This run uses the ASAP7 PDK with modified .lib files. The gates' delay, capacitance and power values were changed, so the results differ from those of the original ASAP7. The other PDK files (.lef, .gds, wire RC) are unchanged.

[config.mk]
export PLATFORM = asap7
export DESIGN_NAME = beat_scheduler
export DESIGN_NICKNAME = d
export VERILOG_FILES = /design/src/rtl/beat_scheduler.sv
export SDC_FILE = /design/constraint.sdc
export NUM_CORES = 1
export LEC_CHECK = 0
export ABC_CLOCK_PERIOD_IN_PS = 605
export BUFFER_PORTS_ARGS = -buffer_cell BUFx2_ASAP7_75t_R
export CAP_MARGIN = 20
export CORE_ASPECT_RATIO = 1.4
export CORE_MARGIN = 2
export CORE_UTILIZATION = 57
export CORNER = WC
export DETAILED_ROUTE_END_ITERATION = 12
export PLACE_DENSITY_LB_ADDON = 0.2
export SLEW_MARGIN = 10
export SYNTH_ARGS = -nofsm -noshare
export SYNTH_HDL_FRONTEND = slang
export SYNTH_SLANG_ARGS = --single-unit
export WC_NLDM_LIB_FILES = /design/modified/asap7sc7p5t_AO_RVT_SS_nldm_211120.lib /design/modified/asap7sc7p5t_INVBUF_RVT_SS_nldm_220122.lib /design/modified/asap7sc7p5t_OA_RVT_SS_nldm_211120.lib /design/modified/asap7sc7p5t_SIMPLE_RVT_SS_nldm_211120.lib /design/modified/asap7sc7p5t_SEQ_RVT_SS_nldm_220123.lib
[constraint.sdc]
# times in ps, capacitances in fF
create_clock -name CLOCK_50 -period 605 [get_ports CLOCK_50]
set_input_delay 30.25 -clock CLOCK_50 [delete_from_list [all_inputs] [get_ports CLOCK_50]]
set_output_delay 30.25 -clock CLOCK_50 [all_outputs]
set_load 2 [all_outputs]
[src/rtl/beat_scheduler.sv]
`default_nettype none
// ============================================================================
// Module      : beat_scheduler
// Description : 8-step, 2-track drum sequencer clocked by audio sample strobes,
//               with play/pause/stop control and double-buffered patterns.
// Revision    : 1.0 - initial release
// ============================================================================
module beat_scheduler #(
  parameter int GATE_LEN    = 2400,
  parameter int RESET_TEMPO = 6000
) (
  input  logic        CLOCK_50,
  input  logic        reset,
  input  logic        advance,
  input  logic        cmd_play,
  input  logic        cmd_stop,
  input  logic [15:0] tempo,
  input  logic        pat_wr,
  input  logic        pat_track,
  input  logic [7:0]  pat_data,
  output logic        pat_ack,
  output logic [2:0]  beat,
  output logic        step_strobe,
  output logic [1:0]  gate,
  output logic        running
);

  localparam logic [1:0]  c_idle        = 2'd0;
  localparam logic [1:0]  c_run         = 2'd1;
  localparam logic [1:0]  c_pause       = 2'd2;
  localparam logic [31:0] c_gate_len    = GATE_LEN;
  localparam logic [15:0] c_reset_tempo = RESET_TEMPO[15:0];

  logic [1:0]  r_state;
  logic [15:0] r_counter;
  logic [15:0] r_tempo_l;
  logic [2:0]  r_beat;
  logic        r_strobe;
  logic [1:0]  r_gate;
  logic        r_ack;
  logic [1:0]  r_pending;
  logic [7:0]  r_staged [2];
  logic [7:0]  r_active [2];

  logic        w_start;
  logic        w_stay_run;
  logic        w_boundary;
  logic        w_wr;
  logic        w_gate_window;
  logic [15:0] w_tempo_in;

  assign w_start       = (r_state == c_idle) && cmd_play && !cmd_stop;
  // Cycles that leave RUN neither count samples nor open a gate.
  assign w_stay_run    = (r_state == c_run) && !cmd_play && !cmd_stop;
  assign w_boundary    = w_stay_run && advance && (r_counter == r_tempo_l - 16'd1);
  assign w_wr          = pat_wr && !r_ack;
  assign w_gate_window = ({16'd0, r_counter} < c_gate_len);
  assign w_tempo_in    = (tempo == 16'd0) ? 16'd1 : tempo;

  always_ff @(posedge CLOCK_50 or negedge reset) begin
    if (!reset) begin
      r_state   <= c_idle;
      r_counter <= 16'd0;
      r_tempo_l <= c_reset_tempo;
      r_beat    <= 3'd0;
      r_strobe  <= 1'b0;
      r_gate    <= 2'b00;
      r_ack     <= 1'b0;
      r_pending <= 2'b00;
      for (int t = 0; t < 2; t++) begin
        r_staged[t] <= 8'd0;
        r_active[t] <= 8'd0;
      end
    end else begin
      r_strobe <= w_start || w_boundary;
      r_ack    <= w_wr;

      if (cmd_stop) begin
        r_state   <= c_idle;
        r_beat    <= 3'd0;
        r_counter <= 16'd0;
      end else if (cmd_play) begin
        case (r_state)
          c_idle: begin
            r_state   <= c_run;
            r_beat    <= 3'd0;
            r_counter <= 16'd0;
            r_tempo_l <= w_tempo_in;
          end
          c_run:   r_state <= c_pause;
          c_pause: r_state <= c_run;
          default: r_state <= c_idle;
        endcase
      end else if (w_boundary) begin
        r_counter <= 16'd0;
        r_beat    <= r_beat + 3'd1;
        r_tempo_l <= w_tempo_in;
      end else if ((r_state == c_run) && advance) begin
        r_counter <= r_counter + 16'd1;
      end

      for (int t = 0; t < 2; t++) begin
        r_gate[t] <= w_stay_run && r_active[t][r_beat] && w_gate_window;

        // Commit reads the pre-write staged value, so a write landing on a
        // boundary stays pending until the following boundary.
        if (r_pending[t] && (w_boundary || (r_state != c_run)))
          r_active[t] <= r_staged[t];

        if (w_wr && (pat_track == 1'(t))) begin
          r_staged[t]  <= pat_data;
          r_pending[t] <= 1'b1;
        end else if (r_pending[t] && (w_boundary || (r_state != c_run))) begin
          r_pending[t] <= 1'b0;
        end
      end
    end
  end

  assign pat_ack     = r_ack;
  assign beat        = r_beat;
  assign step_strobe = r_strobe;
  assign gate        = r_gate;
  assign running     = (r_state == c_run);

endmodule
`default_nettype wire

[asap7_excerpts/config.mk]
# Excerpt of asap7/config.mk
# The design's config.mk overrides what is set with ?=.
export DONT_USE_CELLS          = *x1p*_ASAP7* *xp*_ASAP7*
export DONT_USE_CELLS          += SDF* ICG*
export IO_PLACER_H             ?= M4
export IO_PLACER_V             ?= M5
export PLACE_DENSITY ?= 0.60
export MIN_ROUTING_LAYER       ?= M2
export MIN_CLK_ROUTING_LAYER   ?= M4
export MAX_ROUTING_LAYER       ?= M7
[asap7_excerpts/tech.lef]
# Excerpt of asap7/lef/asap7_tech_1x_201209.lef
LAYER M1
  TYPE ROUTING ;
  DIRECTION VERTICAL ;
  PITCH 0.036 ;
  WIDTH 0.018 ;
END M1
LAYER M2
  TYPE ROUTING ;
  DIRECTION HORIZONTAL ;
  WIDTH 0.018 ;
  PITCH 0.045 0.036 ;
END M2
LAYER M3
  TYPE ROUTING ;
  DIRECTION VERTICAL ;
  PITCH 0.036 ;
  WIDTH 0.018 ;
END M3
LAYER M4
  TYPE ROUTING ;
  DIRECTION HORIZONTAL ;
  PITCH 0.048 ;
  WIDTH 0.024 ;
END M4
LAYER M5
  TYPE ROUTING ;
  DIRECTION VERTICAL ;
  PITCH 0.048 ;
  WIDTH 0.024 ;
END M5
LAYER M6
  TYPE ROUTING ;
  DIRECTION HORIZONTAL ;
  PITCH 0.064 ;
  WIDTH 0.032 ;
END M6
LAYER M7
  TYPE ROUTING ;
  DIRECTION VERTICAL ;
  PITCH 0.064 ;
  WIDTH 0.032 ;
  TYPE ROUTING ;
  DIRECTION VERTICAL ;
END M7
# Excerpt of asap7/lef/asap7sc7p5t_28_R_1x_220121a.lef
SITE asap7sc7p5t
  CLASS CORE ;
  SIZE 0.054 BY 0.270 ;
END asap7sc7p5t
[asap7_excerpts/setRC.tcl]
# Excerpt of asap7/setRC.tcl
# kohm/um and fF/um, for estimates until the routed wires are extracted.
set_layer_rc -layer M2 -resistance 4.62311E-02 -capacitance 1.84542E-01
set_layer_rc -layer M3 -resistance 3.63251E-02 -capacitance 1.53955E-01
set_layer_rc -layer M4 -resistance 2.03083E-02 -capacitance 1.89434E-01
set_layer_rc -layer M5 -resistance 1.93005E-02 -capacitance 1.71593E-01
set_layer_rc -layer M6 -resistance 1.18619E-02 -capacitance 1.76146E-01
set_layer_rc -layer M7 -resistance 1.25311E-02 -capacitance 1.47030E-01
set_wire_rc -signal -resistance 3.23151E-02 -capacitance 1.73323E-01
set_wire_rc -clock -resistance 5.13971E-02 -capacitance 1.44549E-01
[asap7_excerpts/modified/cells.lib]
/* modified .lib (not the original values) */
/* An excerpt, not the whole library; the values are the modified ones that the flow read. It holds,
   for a selection of cell families, the type with the most total area after synthesis of the first
   run. It also covers part of the worst setup path after layout of the first run. Some of that
   path's arcs have their delay table, with only the index points near the path's slews and loads.
   Of an arc's conditions, only those that set its delay on the path are kept. Further tables are
   examples, with their first few index points only. Units and nominal conditions, the same in each
   file, are given once. Other cells, attributes and tables are omitted. */
/* /design/modified/asap7sc7p5t_AO_RVT_SS_nldm_211120.lib (modified) */
library (asap7sc7p5t_AO_RVT_SS_nldm_211120) {
  delay_model : table_lookup;
  capacitive_load_unit (1,ff);
  leakage_power_unit : "1pW";
  time_unit : "1ps";
  voltage_unit : "1V";
  nom_voltage : 0.63;
  lu_table_template (delay_template_7x7_x1) {
    variable_1 : input_net_transition;
    variable_2 : total_output_net_capacitance;
  }
  power_lut_template (power_template_7x7_x1) {
    variable_1 : input_transition_time;
    variable_2 : total_output_net_capacitance;
  }
  cell (AO21x1_ASAP7_75t_R) {
    area : 0.08748;
    leakage_power () {
      value : 797.785;
    }
    pin (Y) {
      direction : output;
      function : "(A1 * A2) + (B)";
      max_capacitance : 46.08;
      internal_power () {
        related_pin : "B";
        when : "(!A1 * !A2)";
        rise_power (power_template_7x7_x1) {
          index_1 ("5, 10, 20");
          index_2 ("0.72, 1.44");
          values ( \
            "0.0553202, 0.0571349", \
            "0.0537177, 0.0556027", \
            "0.0507715, 0.0524393" \
          );
        }
      }
    }
    pin (A1) {
      direction : input;
      capacitance : 0.576247;
      rise_capacitance : 0.576247;
      fall_capacitance : 0.567907;
    }
    pin (A2) {
      direction : input;
      capacitance : 0.591642;
      rise_capacitance : 0.591376;
      fall_capacitance : 0.591642;
    }
    pin (B) {
      direction : input;
      capacitance : 0.592638;
      rise_capacitance : 0.588382;
      fall_capacitance : 0.592638;
    }
  }
  cell (AOI22x1_ASAP7_75t_R) {
    area : 0.1458;
    pin (Y) {
      direction : output;
      function : "(!A1 * !B1) + (!A1 * !B2) + (!A2 * !B1) + (!A2 * !B2)";
      max_capacitance : 46.08;
      timing () {
        related_pin : "B1";
        timing_sense : negative_unate;
        timing_type : combinational;
        when : "(!A1 * A2 * B2)";
        cell_rise (delay_template_7x7_x1) {
          index_1 ("80, 160, 320");
          index_2 ("0.72, 1.44, 2.88");
          values ( \
            "22.9057, 27.1169, 34.7386", \
            "28.553, 34.0814, 43.3637", \
            "36.1773, 43.2827, 55.2813" \
          );
        }
      }
    }
    pin (A1) {
      direction : input;
      capacitance : 1.10617;
      rise_capacitance : 1.10617;
      fall_capacitance : 1.09152;
    }
    pin (A2) {
      direction : input;
      capacitance : 1.25674;
      rise_capacitance : 1.25674;
      fall_capacitance : 1.25624;
    }
    pin (B1) {
      direction : input;
      capacitance : 1.00926;
      rise_capacitance : 1.00926;
      fall_capacitance : 1.00604;
    }
    pin (B2) {
      direction : input;
      capacitance : 1.16295;
      rise_capacitance : 1.15219;
      fall_capacitance : 1.16295;
    }
  }
}
/* /design/modified/asap7sc7p5t_INVBUF_RVT_SS_nldm_220122.lib (modified) */
library (asap7sc7p5t_INVBUF_RVT_SS_nldm_211120) {
  lu_table_template (delay_template_7x7_x1) {
    variable_1 : input_net_transition;
    variable_2 : total_output_net_capacitance;
  }
  cell (BUFx2_ASAP7_75t_R) {
    area : 0.0729;
    leakage_power () {
      value : 886.373;
    }
    pin (Y) {
      direction : output;
      function : "A";
      max_capacitance : 92.16;
      timing () {
        related_pin : "A";
        timing_sense : positive_unate;
        timing_type : combinational;
        cell_rise (delay_template_7x7_x1) {
          index_1 ("5, 10, 20");
          index_2 ("1.44, 2.88");
          values ( \
            "14.4002, 17.5258", \
            "15.5195, 18.6591", \
            "17.6392, 20.7505" \
          );
        }
      }
    }
    pin (A) {
      direction : input;
      capacitance : 0.622995;
      rise_capacitance : 0.622995;
      fall_capacitance : 0.622841;
    }
  }
  cell (INVx1_ASAP7_75t_R) {
    area : 0.04374;
    leakage_power () {
      value : 544.512;
    }
    pin (Y) {
      direction : output;
      function : "!A";
      max_capacitance : 46.08;
      timing () {
        related_pin : "A";
        timing_sense : negative_unate;
        timing_type : combinational;
        cell_rise (delay_template_7x7_x1) {
          index_1 ("5, 10, 20");
          index_2 ("0.72, 1.44");
          values ( \
            "5.46482, 8.04282", \
            "6.43803, 9.03381", \
            "8.3655, 11.0158" \
          );
        }
      }
    }
    pin (A) {
      direction : input;
      capacitance : 0.729245;
      rise_capacitance : 0.729245;
      fall_capacitance : 0.728421;
    }
  }
}
/* /design/modified/asap7sc7p5t_OA_RVT_SS_nldm_211120.lib (modified) */
library (asap7sc7p5t_OA_RVT_SS_nldm_211120) {
  lu_table_template (delay_template_7x7_x1) {
    variable_1 : input_net_transition;
    variable_2 : total_output_net_capacitance;
  }
  cell (OA21x2_ASAP7_75t_R) {
    area : 0.10206;
    leakage_power () {
      value : 1846.8;
    }
    pin (Y) {
      direction : output;
      function : "(A1 * B) + (A2 * B)";
      max_capacitance : 92.16;
    }
    pin (A1) {
      direction : input;
      capacitance : 0.733597;
      rise_capacitance : 0.726913;
      fall_capacitance : 0.733597;
    }
    pin (A2) {
      direction : input;
      capacitance : 0.776381;
      rise_capacitance : 0.776381;
      fall_capacitance : 0.775267;
    }
    pin (B) {
      direction : input;
      capacitance : 0.760199;
      rise_capacitance : 0.760199;
      fall_capacitance : 0.751532;
    }
  }
  cell (OAI21x1_ASAP7_75t_R) {
    area : 0.11664;
    pin (Y) {
      direction : output;
      function : "(!A1 * !A2) + (!B)";
      max_capacitance : 46.08;
      timing () {
        related_pin : "B";
        timing_sense : negative_unate;
        timing_type : combinational;
        when : "(!A1 * A2)";
        cell_fall (delay_template_7x7_x1) {
          index_1 ("40, 80, 160");
          index_2 ("0.72, 1.44");
          values ( \
            "14.0187, 16.8939", \
            "18.4042, 22.4036", \
            "24.5028, 29.8313" \
          );
        }
      }
    }
    pin (A1) {
      direction : input;
      capacitance : 1.47038;
      rise_capacitance : 1.47038;
      fall_capacitance : 1.45643;
    }
    pin (A2) {
      direction : input;
      capacitance : 1.25034;
      rise_capacitance : 1.25034;
      fall_capacitance : 1.24767;
    }
    pin (B) {
      direction : input;
      capacitance : 1.66961;
      rise_capacitance : 1.6683;
      fall_capacitance : 1.66961;
    }
  }
}
/* /design/modified/asap7sc7p5t_SIMPLE_RVT_SS_nldm_211120.lib (modified) */
library (asap7sc7p5t_SIMPLE_RVT_SS_nldm_211120) {
  lu_table_template (delay_template_7x7_x1) {
    variable_1 : input_net_transition;
    variable_2 : total_output_net_capacitance;
  }
  power_lut_template (power_template_7x7_x1) {
    variable_1 : input_transition_time;
    variable_2 : total_output_net_capacitance;
  }
  cell (AND2x2_ASAP7_75t_R) {
    area : 0.08748;
    leakage_power () {
      value : 1513.17;
    }
    pin (Y) {
      direction : output;
      function : "(A * B)";
      max_capacitance : 92.16;
      timing () {
        related_pin : "A";
        timing_sense : positive_unate;
        timing_type : combinational;
        cell_rise (delay_template_7x7_x1) {
          index_1 ("5, 10, 20");
          index_2 ("1.44, 2.88, 5.76");
          values ( \
            "16.4323, 19.7272, 25.5304", \
            "17.2604, 20.5536, 26.3609", \
            "18.7816, 22.0646, 27.8701" \
          );
        }
      }
      internal_power () {
        related_pin : "B";
        rise_power (power_template_7x7_x1) {
          index_1 ("5, 10");
          index_2 ("1.44, 2.88, 5.76");
          values ( \
            "0.111078, 0.115918, 0.120217", \
            "0.10972, 0.114239, 0.118655" \
          );
        }
      }
    }
    pin (A) {
      direction : input;
      capacitance : 0.630969;
      rise_capacitance : 0.630969;
      fall_capacitance : 0.616387;
    }
    pin (B) {
      direction : input;
      capacitance : 0.691447;
      rise_capacitance : 0.690742;
      fall_capacitance : 0.691447;
    }
  }
  cell (NAND2x1_ASAP7_75t_R) {
    area : 0.08748;
    leakage_power () {
      value : 775.124;
    }
    pin (Y) {
      direction : output;
      function : "(!A) + (!B)";
      max_capacitance : 46.08;
      timing () {
        related_pin : "A";
        timing_sense : negative_unate;
        timing_type : combinational;
        cell_rise (delay_template_7x7_x1) {
          index_1 ("5, 10");
          index_2 ("0.72, 1.44, 2.88");
          values ( \
            "12.9827, 17.0994, 25.1592", \
            "14.4088, 18.5608, 26.6541" \
          );
        }
      }
    }
    pin (A) {
      direction : input;
      capacitance : 0.971144;
      rise_capacitance : 0.971144;
      fall_capacitance : 0.937041;
    }
    pin (B) {
      direction : input;
      capacitance : 0.970666;
      rise_capacitance : 0.97057;
      fall_capacitance : 0.970666;
    }
  }
  cell (NOR2x1_ASAP7_75t_R) {
    area : 0.08748;
    leakage_power () {
      value : 554.537;
    }
    pin (Y) {
      direction : output;
      function : "(!A * !B)";
      max_capacitance : 46.08;
      timing () {
        related_pin : "A";
        timing_sense : negative_unate;
        timing_type : combinational;
        cell_rise (delay_template_7x7_x1) {
          index_1 ("5, 10, 20");
          index_2 ("0.72, 1.44");
          values ( \
            "9.76129, 13.0164", \
            "10.9038, 14.183", \
            "12.8815, 16.1853" \
          );
        }
      }
    }
    pin (A) {
      direction : input;
      capacitance : 0.949607;
      rise_capacitance : 0.922223;
      fall_capacitance : 0.949607;
    }
    pin (B) {
      direction : input;
      capacitance : 0.965211;
      rise_capacitance : 0.965211;
      fall_capacitance : 0.96347;
    }
  }
  cell (OR3x1_ASAP7_75t_R) {
    area : 0.08748;
    leakage_power () {
      value : 793.148;
    }
    pin (Y) {
      direction : output;
      function : "(A) + (B) + (C)";
      max_capacitance : 46.08;
    }
    pin (A) {
      direction : input;
      capacitance : 0.713933;
      rise_capacitance : 0.713933;
      fall_capacitance : 0.712971;
    }
    pin (B) {
      direction : input;
      capacitance : 0.664174;
      rise_capacitance : 0.655602;
      fall_capacitance : 0.664174;
    }
    pin (C) {
      direction : input;
      capacitance : 0.664851;
      rise_capacitance : 0.653237;
      fall_capacitance : 0.664851;
    }
  }
  cell (OR4x1_ASAP7_75t_R) {
    area : 0.10206;
    pin (Y) {
      direction : output;
      function : "(A) + (B) + (C) + (D)";
      max_capacitance : 46.08;
      timing () {
        related_pin : "D";
        timing_sense : positive_unate;
        timing_type : combinational;
        cell_fall (delay_template_7x7_x1) {
          index_1 ("10, 20, 40, 80");
          index_2 ("0.72, 1.44, 2.88, 5.76, 11.52");
          values ( \
            "56.7519, 62.9354, 72.8316, 89.2208, 118.197", \
            "58.5109, 64.7024, 74.5956, 90.9813, 119.955", \
            "61.634, 67.8328, 77.7182, 94.1033, 123.118", \
            "67.0064, 73.2842, 83.2057, 99.6856, 128.726" \
          );
        }
      }
    }
    pin (A) {
      direction : input;
      capacitance : 0.720184;
      rise_capacitance : 0.720184;
      fall_capacitance : 0.716521;
    }
    pin (B) {
      direction : input;
      capacitance : 0.662844;
      rise_capacitance : 0.654525;
      fall_capacitance : 0.662844;
    }
    pin (C) {
      direction : input;
      capacitance : 0.657609;
      rise_capacitance : 0.647331;
      fall_capacitance : 0.657609;
    }
    pin (D) {
      direction : input;
      capacitance : 0.68243;
      rise_capacitance : 0.669878;
      fall_capacitance : 0.68243;
    }
  }
  cell (TIEHIx1_ASAP7_75t_R) {
    area : 0.04374;
    leakage_power () {
      value : 0.485264;
    }
    pin (H) {
      direction : output;
      function : "1";
    }
  }
  cell (XNOR2x1_ASAP7_75t_R) {
    area : 0.17496;
    pin (Y) {
      direction : output;
      function : "(A * B) + (!A * !B)";
      max_capacitance : 46.08;
      timing () {
        related_pin : "A";
        timing_sense : negative_unate;
        timing_type : combinational;
        when : "!B";
        cell_rise (delay_template_7x7_x1) {
          index_1 ("40, 80");
          index_2 ("1.44, 2.88, 5.76");
          values ( \
            "29.2118, 38.2782, 56.3152", \
            "37.4532, 49.5433, 69.0673" \
          );
        }
      }
    }
    pin (A) {
      direction : input;
      capacitance : 1.96427;
      rise_capacitance : 1.94742;
      fall_capacitance : 1.96427;
    }
    pin (B) {
      direction : input;
      capacitance : 1.97671;
      rise_capacitance : 1.96859;
      fall_capacitance : 1.97671;
    }
  }
  cell (XOR2x2_ASAP7_75t_R) {
    area : 0.16038;
    leakage_power () {
      value : 1547.02;
    }
    pin (Y) {
      direction : output;
      function : "(A * !B) + (!A * B)";
      max_capacitance : 92.16;
    }
    pin (A) {
      direction : input;
      capacitance : 1.19463;
      rise_capacitance : 1.10474;
      fall_capacitance : 1.19463;
    }
    pin (B) {
      direction : input;
      capacitance : 1.27063;
      rise_capacitance : 1.27063;
      fall_capacitance : 1.25934;
    }
  }
}
/* /design/modified/asap7sc7p5t_SEQ_RVT_SS_nldm_220123.lib (modified) */
library (asap7sc7p5t_SEQ_RVT_SS_nldm_220123) {
  lu_table_template (delay_template_7x7) {
    variable_1 : input_net_transition;
    variable_2 : total_output_net_capacitance;
  }
  power_lut_template (passive_power_template_7x1) {
    variable_1 : input_transition_time;
  }
  cell (DFFASRHQNx1_ASAP7_75t_R) {
    area : 0.37908;
    leakage_power () {
      value : 2562.81;
    }
    pin (QN) {
      direction : output;
      function : "IQN";
      max_capacitance : 46.08;
      timing () {
        related_pin : "CLK";
        timing_sense : non_unate;
        timing_type : rising_edge;
        cell_fall (delay_template_7x7) {
          index_1 ("20, 40");
          index_2 ("5.76, 11.52, 23.04");
          values ( \
            "80.5864, 100.849, 136.907", \
            "84.8644, 105.149, 141.194" \
          );
        }
      }
    }
    pin (CLK) {
      direction : input;
      capacitance : 0.603235;
      rise_capacitance : 0.603235;
      fall_capacitance : 0.60242;
      internal_power () {
        when : "(!D * !RESETN * !SETN * !QN)";
        rise_power (passive_power_template_7x1) {
          index_1 ("5, 10, 20");
          values ( \
            "0.195287, 0.19384, 0.19155" \
          );
        }
      }
    }
    pin (D) {
      direction : input;
      capacitance : 0.733657;
      rise_capacitance : 0.733657;
      fall_capacitance : 0.725153;
    }
    pin (RESETN) {
      direction : input;
      capacitance : 0.978595;
      rise_capacitance : 0.978595;
      fall_capacitance : 0.974482;
    }
    pin (SETN) {
      direction : input;
      capacitance : 1.42671;
      rise_capacitance : 1.42671;
      fall_capacitance : 1.426;
    }
    ff (IQN,IQNN) {
      clear : "!SETN";
      clocked_on : "CLK";
      next_state : "!D";
      preset : "!RESETN";
    }
  }
}
Results with the modified .lib:
# The excerpt's cells in the synthesized netlist of the first run
[synth_cell_usage]
columns = ["cell", "n", "area_um2"]
rows = [
  ["DFFASRHQNx1", 75, 28.431],
  ["AND2x2", 40, 3.499],
  ["AO21x1", 39, 3.412],
  ["AOI22x1", 18, 2.624],
  ["NOR2x1", 28, 2.449],
  ["INVx1", 49, 2.143],
  ["OA21x2", 21, 2.143],
  ["XOR2x2", 12, 1.925],
  ["NAND2x1", 19, 1.662],
  ["OR3x1", 19, 1.662],
  ["BUFx2", 20, 1.458],
  ["OAI21x1", 12, 1.400],
  ["OR4x1", 7, 0.714],
  ["XNOR2x1", 1, 0.175],
  ["TIEHIx1", 1, 0.044],
  ["types not in the excerpt (17)", 97, 11.518],
  ["all cells", 458, 65.260],
]

# Worst setup path after layout of the first run, arc by arc
# Loads are pin plus wire capacitance. Wire resistance can move a delay away from a plain table lookup.
[layout_launch]
path_kind = "reg2reg"
launch_clock_arrival_ps = 56.5
[layout_path_arcs]
columns = ["cell", "pins", "edges", "input_wire_delay_ps", "input_slew_ps", "fanout", "load_cap_fF", "arc_delay_ps", "out_arrival_ps"]
rows = [
  ["DFFASRHQNx1", "CLK to QN", "rise to fall", 0.0, 27.9, 8, 8.23, 90.7, 147.2],
  ["XNOR2x1", "A to Y", "fall to rise", 0.6, 71.1, 5, 5.60, 64.9, 212.7],
  ["OAI21x1", "B to Y", "rise to fall", 0.7, 95.8, 1, 0.69, 19.4, 232.8],
  ["AO21x1", "A2 to Y", "fall to fall", 0.1, 20.7, 1, 1.04, 24.1, 257.0],
  ["OR4x1", "D to Y", "fall to fall", 0.1, 13.1, 1, 1.10, 60.5, 317.6],
  ["OR5x1", "D to Y", "fall to fall", 0.1, 25.7, 4, 4.40, 99.0, 416.7],
  ["OR4x1", "D to Y", "fall to fall", 0.7, 65.7, 8, 8.88, 112.8, 530.2],
  ["AOI22x1", "B1 to Y", "fall to rise", 1.0, 105.5, 1, 1.04, 26.8, 558.0],
]
[layout_capture]
t_arrival_ps = 558.1
required_time_ps = 638.7
setup_slack_ps = 80.6

Results with the modified .lib:
==> out/results.tsv, run 1 <==
metric	value	unit
via_per_inst	6.822	
nets	599	
ys_seq_area_share	43.57	%
pwr-share-seq	42.8	%
grt_pass1_wl	2072	um
skew	5.748	ps
ant_nets	0	
wl	1330	um
tns	0	ps
required	639	ps
yosys_warnings	1	
vdd_ir_drop_max	1.244	mV
critPathKind	register to register	
max-slew-margin-rel	28.35	%
drv_cap	0	
reg2regPathDepth	7	
cts_root_buf	BUFx4	
path_common_cell	OR4x1	
slew_violations	0	
critPathBufInv	0	
ys_async_sr_fraction	100.0	%
rsz0062_at_grt	no	
switching_share	42.82	%
cts_setup_buffers	0	
worstPathCellList	XNOR2x1 > OAI21x1 > AO21x1 > OR4x1 > OR5x1 > OR4x1 > AOI22x1	
routedLengthm2	394	um
clkLatencyLatePin	57	ps
ys.flop_type	DFFASRHQNx1	
leakagePower	420.5	nW
multi_input_area	32.63	um2
cts_resized	0	
antenna_cells	0	
syn_inst	458	
cts.sink_count	75	
max_stage_delay	113	ps
areaGrowthSynthToFinish	14.39	%
yosysUniqueCellTypes	32	
m4_length	108	um
post-dp-hpwl	1031	um
drt_iter0_drc	116	
die-area	217.3	um2
combPwrFrac	29.2	%
p_clk_share	28.0	%
drc	0	
critPathMaxFanout	8	
seq_area	28.43	um2
syn_avg_cell_area	0.1425	um2
status	finished clean	
hold_path.class	input port to register	
die_w	13.04	um
io_pins	39	
dr_wl_m3	747	um
grt_pass1_vias	4362	
fin_crit	524.4	ps
cp-start-kind	register	
n_fill_cell	583	
initial_core_util	58.62	%
cpMaxStageDelayCell	OR4x1	
intPower	0.0001631	W
fp.coreArea	111.3	um2
track_usage	7.510	%
fin_total_pwr	0.0002859	W
final.period_utilization	86.68	%
clk_path_buf_depth	2	
routabilityCongestion	0.6240	
port_buffers	38	
worstSetupEndpointType	register	
clkTransAtPathRegs	28	ps
power.density	3830	nW/um2
firstDrtPassIters	4	
grt.overflow.total	0	
fmax	1.907	GHz
cts_inserted_buffers	9	
final_layout_size_suffix_gt1_share	29.02	%
synth_area	65.26	um2
htreeDepth	3	
grt_max_degree	55	
rows	46	
cp.depth	7	
routedWlPerCell	2.003	um
cpLargestDelayFamily	simple AND/OR/NAND/NOR gates	
setup_viol	0	
synth-seq-cells	75	
via_count	4530	
tritoncts	done	
worst_slew_pin_slew	229.3	ps
die_y	16.66	um
power.switching	0.0001224	W
min_path_cells	3	
hold_viol_final	0	
cp.arrival	558	ps
[power by group through the flow]
stage,Sequential (W),Combinational (W),Clock (W)
3_5_place_dp,0.000124,0.0000819,0
4_1_cts,0.000122,0.0000830,0.0000803
6_report,0.000122,0.0000835,0.0000802
5_1_grt,0.000124,0.0000877,0.0000843
2_1_floorplan,0.000120,0.0000733,0
3_3_place_gp,0.000124,0.0000809,0
[metal layers]
metal / vias up / global-route usage, %
M6: 2 / 0
M2: 2490 / 13.08
M7: - / 0
M4: 66 / 2.377
M5: 2 / 3.485
M3: 249 / 17.22
M1: 1721 / -
[sequential cells by signal, summed over array words and instances, names as in the netlist]
signal,flops
r_active,16
r_counter,16
r_staged,16
r_tempo_l,16
beat,3
gate,2
r_pending,2
r_state,2
pat_ack,1
step_strobe,1
[path summary, 6_finish.rpt]
kind	slack, ps	start	end
max reg2reg	81	r_counter[5]	r_active[6]
max	81	r_counter[5]	r_active[6]
min in group asynchronous	10	reset	r_tempo_l[11]
min	6	pat_wr	pat_ack
min reg2reg	51	r_staged[15]	r_active[15]
max in group asynchronous	448	reset	r_active[4]
[through the flow]
stage                     util [%]  setup slack, ps  hold WS [ps]  area (um2)  instances
after floorplan                  -            160.8         3.688       68.50        532
after global placement       64.82            96.74         51.48       72.17        640
after detailed placement     64.82            87.37         51.96       72.17        640
after CTS                    67.05            85.12         4.728       74.65        664
after global routing         67.05            72.52         3.145       74.65        664
final                        67.05            80.61         6.409       74.65        664
[what timing repair did]
item	CTS	global route
endpoints found under the hold margin	17	0
hold buffers	9	0
endpoints found under the setup margin	0	0
[placed cells by master (no fill, tap or decap), types with 6 or more instances in the layout]
master / n
TIEHIx1: 75
XNOR2x2: 9
OAI21x1: 12
AOI22x1: 18
INVx1: 49
OA21x2: 21
OR4x1: 7
BUFx2: 50
AND4x1: 12
OR3x1: 19
NOR2x1: 28
AND2x2: 40
DFFASRHQNx1: 75
AOI21x1: 7
BUFx4: 9
AO21x1: 39
NAND2x1: 19
AND3x1: 21
NOR3x1: 6
XOR2x2: 12
OA211x2: 12
OR5x1: 9
[Yosys cell counts, types with 18 or more instances]
cell,n,area share [%]
AND2x2,40,5.4
AOI22x1,18,4.0
NOR2x1,28,3.8
AO21x1,39,5.2
AND3x1,21,2.8
DFFASRHQNx1,75,44
NAND2x1,19,2.5
INVx1,49,3.3
OA21x2,21,3.3
BUFx2,20,2.2
OR3x1,19,2.5
[tightest hold or removal path: cells and delay by family]
family	cells	cell delay [ps]
buffers and inverters	2	30
and+or+nand+nor	1	17
[cell type report]
| type | instances | share of cell area, % |
|---|---|---|
| Tie cell | 75 | 4.395 |
| Inverter | 49 | 2.871 |
| Tap cell | 92 | 3.594 |
| Sequential cell | 75 | 38.09 |
| Clock buffer | 13 | 2.188 |
| Multi-Input combinational cell | 308 | 43.71 |
| Clock inverter | 2 | 0.2539 |
| Timing Repair Buffer | 50 | 4.902 |
[logic make-up (layout without fill, tap and decap cells)]
group	after synthesis	after routing	synth area share (%)
AOI/OAI and AO/OA	113	113	19.08
DFF	75	75	43.57
and+or+nand+nor	173	173	25.49
buffers and inverters	74	114	6.367
xor gates and xnor gates	22	22	5.429
other	1	75	0.06702
No activity file was read; power rests on OpenSTA's default activity.
==> inputs of run 2 (changes only) <==
--- a/config.mk
+++ b/config.mk
@@ -9,7 +9,7 @@
 export BUFFER_PORTS_ARGS = -buffer_cell BUFx2_ASAP7_75t_R
 export CAP_MARGIN = 20
 export CORE_ASPECT_RATIO = 1.4
-export CORE_MARGIN = 2
+export CORE_MARGIN = 0.5
 export CORE_UTILIZATION = 57
 export CORNER = WC
 export DETAILED_ROUTE_END_ITERATION = 12
Results with the modified .lib:
==> out/results.tsv, run 2 (synthesis results as in run 1) <==
metric	value	unit
routedLengthm2	385	um
setup_viol	0	
cp-start-kind	register	
via_count	4537	
port_buffers	38	
post_dp_cell_area	72.17	um2
critPathKind	register to register	
dr_wl_m3	740	um
routedWlPerCell	1.919	um
slew_violations	0	
cpLargestDelayFamily	simple AND/OR/NAND/NOR gates	
instances_no_fill	665	
worstSetupEndpointType	register	
htreeDepth	3	
die-area	137.2	um2
required	639	ps
status	finished with violations	
grt.overflow.total	0	
firstDrtPassIters	4	
final_cell_mix	DFFASRHQNx1, TIEHIx1, BUFx2, INVx1, AND2x2	
tritoncts	done	
tns	0	ps
routabilityCongestion	0.6088	
cpMaxStageDelayCell	OR4x1	
hold_path.class	input port to asynchronous set/reset pin	
cts_resized	0	
critPathMaxFanout	8	
grt_pass1_wl	2067	um
max_stage_delay	115	ps
ant_nets	0	
post-dp-hpwl	973.4	um
n_fill_cell	572	
final_layout_size_suffix_gt1_share	29.14	%
final.period_utilization	86.34	%
r2r_slack	83	ps
via_per_inst	6.823	
hold_viol_final	1	
fmax	1.914	GHz
rows	46	
fin_util	67.02	%
fin_total_pwr	0.0002839	W
nets	599	
power.density	3804	nW/um2
cts_setup_buffers	0	
grt_max_degree	44	
antenna_cells	0	
whs	-1.395	ps
vdd_ir_drop_max	1.144	mV
drc	0	
cts_root_buf	BUFx4	
max-slew-margin-rel	41.68	%
fin_crit	522.3	ps
ctsHoldBuffers	9	
design_area	74.62	um2
areaGrowthSynthToFinish	14.34	%
cts.sink_count	75	
violations	negative hold slack	
skew	5.375	ps
wl	1276	um
worstPathCellList	XNOR2x1 > OA21x2 > AO22x1 > OR3x1 > OR5x1 > OR4x1 > AOI22x1	
clk_path_buf_depth	2	
cts_inserted_buffers	9	
drv_cap	0	
dpl.cell_count	640	
critPathBufInv	0	
grt_pass1_vias	4394	
clkLatencyLatePin	57	ps
initial_core_util	58.62	%
io_pins	39	
drt_iter0_drc	131	
m4_length	106	um
leakagePower	419.4	nW
cp.arrival	556	ps
clkTransAtPathRegs	25	ps
fp.coreArea	111.3	um2
worst_slew_pin_slew	186.6	ps
die_y	13.66	um
rsz0062_at_grt	no	
track_usage	12.36	%
die_w	10.04	um
[run 2: cell types whose count changed in the layout (fill, tap and decap cells not counted), sizes merged]
cell / change
BUF: +1
[run 2: power breakdown]
part           leakage [nW]  internal [W]  switching [W]
logic                   297     0.0000329      0.0000510
registers               107      0.000102      0.0000194
clock network          15.2     0.0000267      0.0000512
[run 2: worst paths after layout]
path / start / end / cells after the start
max in group asynchronous: reset / r_active[13] / 2
max: r_tempo_l[5] / r_active[1] / 7
max reg2reg: r_tempo_l[5] / r_active[1] / 7
min in group CLOCK_50: pat_wr / pat_ack / 3
min: reset / r_tempo_l[11] / 1
min reg2reg: r_staged[7] / r_active[7] / 1
[run 2: routing by layer]
metal,vias up,global-route usage (%),part of all wire [%]
M2,2530,23.16,30
M5,0,3.769,3.4
M6,0,0,0
M1,1722,-,-
M3,237,29.01,58
M4,48,3.627,8.3
M7,-,0,0
[run 2: stage by stage]
step           setup WS, ps  hold slack, ps
3_5_place_dp          87.19           51.96
5_1_grt               67.26           2.513
4_1_cts               84.08           5.634
2_1_floorplan         160.8           3.688
6_report              82.66          -1.395
3_3_place_gp          94.77           51.36
[run 2: cell type report]
type                    instances  area [um2]  area share [%]
multi-input cells             308       32.63           43.73
flip-flops and latches         75       28.43           38.10
repair buffers                 50       3.660           4.904
tie cells                      75       3.281           4.396
well taps                      92       2.683           3.595
inverters                      49       2.143           2.872
clock buffers                  14       1.604           2.149
clock inverters                 2      0.1895          0.2540
==> inputs of run 3 (changes only) <==
--- a/config.mk
+++ b/config.mk
@@ -9,7 +9,7 @@
 export BUFFER_PORTS_ARGS = -buffer_cell BUFx2_ASAP7_75t_R
 export CAP_MARGIN = 20
 export CORE_ASPECT_RATIO = 1.4
-export CORE_MARGIN = 0.5
+export CORE_MARGIN = 1.5
 export CORE_UTILIZATION = 57
 export CORNER = WC
 export DETAILED_ROUTE_END_ITERATION = 12
Results with the modified .lib:
==> out/results.tsv, run 3 (synthesis results as in run 1) <==
metric	value	unit
grt_pass1_vias	4250	
via_count	4504	
io_pins	39	
cp.arrival	559	ps
die_y	15.66	um
cts_resized	0	
critPathMaxFanout	8	
rows	46	
grt.overflow.total	0	
nets	598	
final_layout_size_suffix_gt1_share	29.02	%
tns	0	ps
rsz0062_at_grt	no	
worstPathCellList	XNOR2x1 > OA21x2 > AO22x1 > OR3x1 > OR5x1 > OR4x1 > AOI22x1	
clk_path_buf_depth	2	
skew	5.478	ps
drt_iter0_drc	99	
post-dp-hpwl	982.4	um
routedWlPerCell	1.931	um
max_stage_delay	114	ps
track_usage	8.363	%
ant_nets	0	
cpLargestDelayFamily	simple AND/OR/NAND/NOR gates	
post_dp_cell_area	72.10	um2
power.density	3721	nW/um2
final.setup.worst_slack	79.39	ps
n_fill_cell	608	
clkTransAtPathRegs	27	ps
setup_viol	0	
die_w	12.04	um
required	639	ps
multi_input_area	32.63	um2
critPathKind	register to register	
worst_slew_pin_slew	215.6	ps
dr_wl_m3	735	um
cts_setup_buffers	0	
design_area	74.29	um2
die-area	188.6	um2
drc	0	
worstSetupEndpointType	register	
m4_length	114	um
areaGrowthSynthToFinish	13.83	%
grt_max_degree	52	
hold_path.class	input port to register	
max-slew-margin-rel	32.63	%
routedLengthm2	374	um
tritoncts	done	
wl	1282	um
drv_cap	0	
final.period_utilization	86.88	%
cp-start-kind	register	
firstDrtPassIters	4	
routabilityCongestion	0.6463	
fp.coreArea	112.0	um2
cts.sink_count	75	
seq_area	28.43	um2
final_cell_mix	DFFASRHQNx1, TIEHIx1, BUFx2, INVx1, AND2x2	
fmax	1.903	GHz
fin_crit	525.6	ps
via_per_inst	6.783	
htreeDepth	3	
port_buffers	38	
leakagePower	415.3	nW
slew_violations	0	
clkLatencyLatePin	56	ps
dp_slack	88.43	ps
whs	6.886	ps
status	finished clean	
ctsHoldBuffers	9	
vdd_ir_drop_max	1.192	mV
hold_viol_final	0	
critPathBufInv	0	
initial_core_util	58.27	%
cts_inserted_buffers	9	
cpMaxStageDelayCell	OR4x1	
antenna_cells	0	
cts_root_buf	BUFx4	
grt_pass1_wl	2046	um
run 3: metal layers:
metal,global-route usage (%),share of wire (%),vias up
M1,-,-,1720
M2,15.06,29,2471
M3,19.52,57,268
M4,2.538,8.9,45
M5,3.134,4.4,0
M6,0,0,0
M7,0,0,-
run 3: worst min-delay path: stages:
cell    delay (ps)
BUFx2           14
BUFx2           16
AND2x2          17
run 3: layout make-up:
cell class                 instances  share of cell area [%]
multi-input combinational        308                   43.93
sequential                        75                   38.27
timing repair buffer              49                   4.828
tie                               75                   4.416
tap                               92                   3.611
inverter                          49                   2.885
clock buffer                      15                   1.943
clock inverter                     1                  0.1178
run 3: metrics by stage:
stage	utilization, %	total power [W]	std cells
3_3_place_gp	64.37	0.0002051	639
6_report	66.32	0.0002764	664
4_1_cts	66.32	0.0002767	664
3_5_place_dp	64.37	0.0002064	639
2_1_floorplan	-	0.0001929	532
5_1_grt	66.32	0.0002862	664
run 3: final timing paths:
check	endpoint	slack (ps)	depth (start not counted)	from
worst max register to register	r_active[4]	79	7	r_counter[5]
min in group asynchronous	r_tempo_l[11]	9	1	reset
max in group asynchronous	r_active[10]	451	2	reset
worst min register to register	r_active[1]	52	1	r_staged[1]
worst min-delay path	pat_ack	7	3	pat_wr
worst max-delay path	r_active[4]	79	7	r_counter[5]
run 3: where the power goes:
group / switching, W / leakage (nW) / total, W / internal, W
clock network: 0.0000479 / 11.6 / 0.0000701 / 0.0000223
registers: 0.0000204 / 107 / 0.000123 / 0.000102
logic: 0.0000503 / 297 / 0.0000834 / 0.0000328
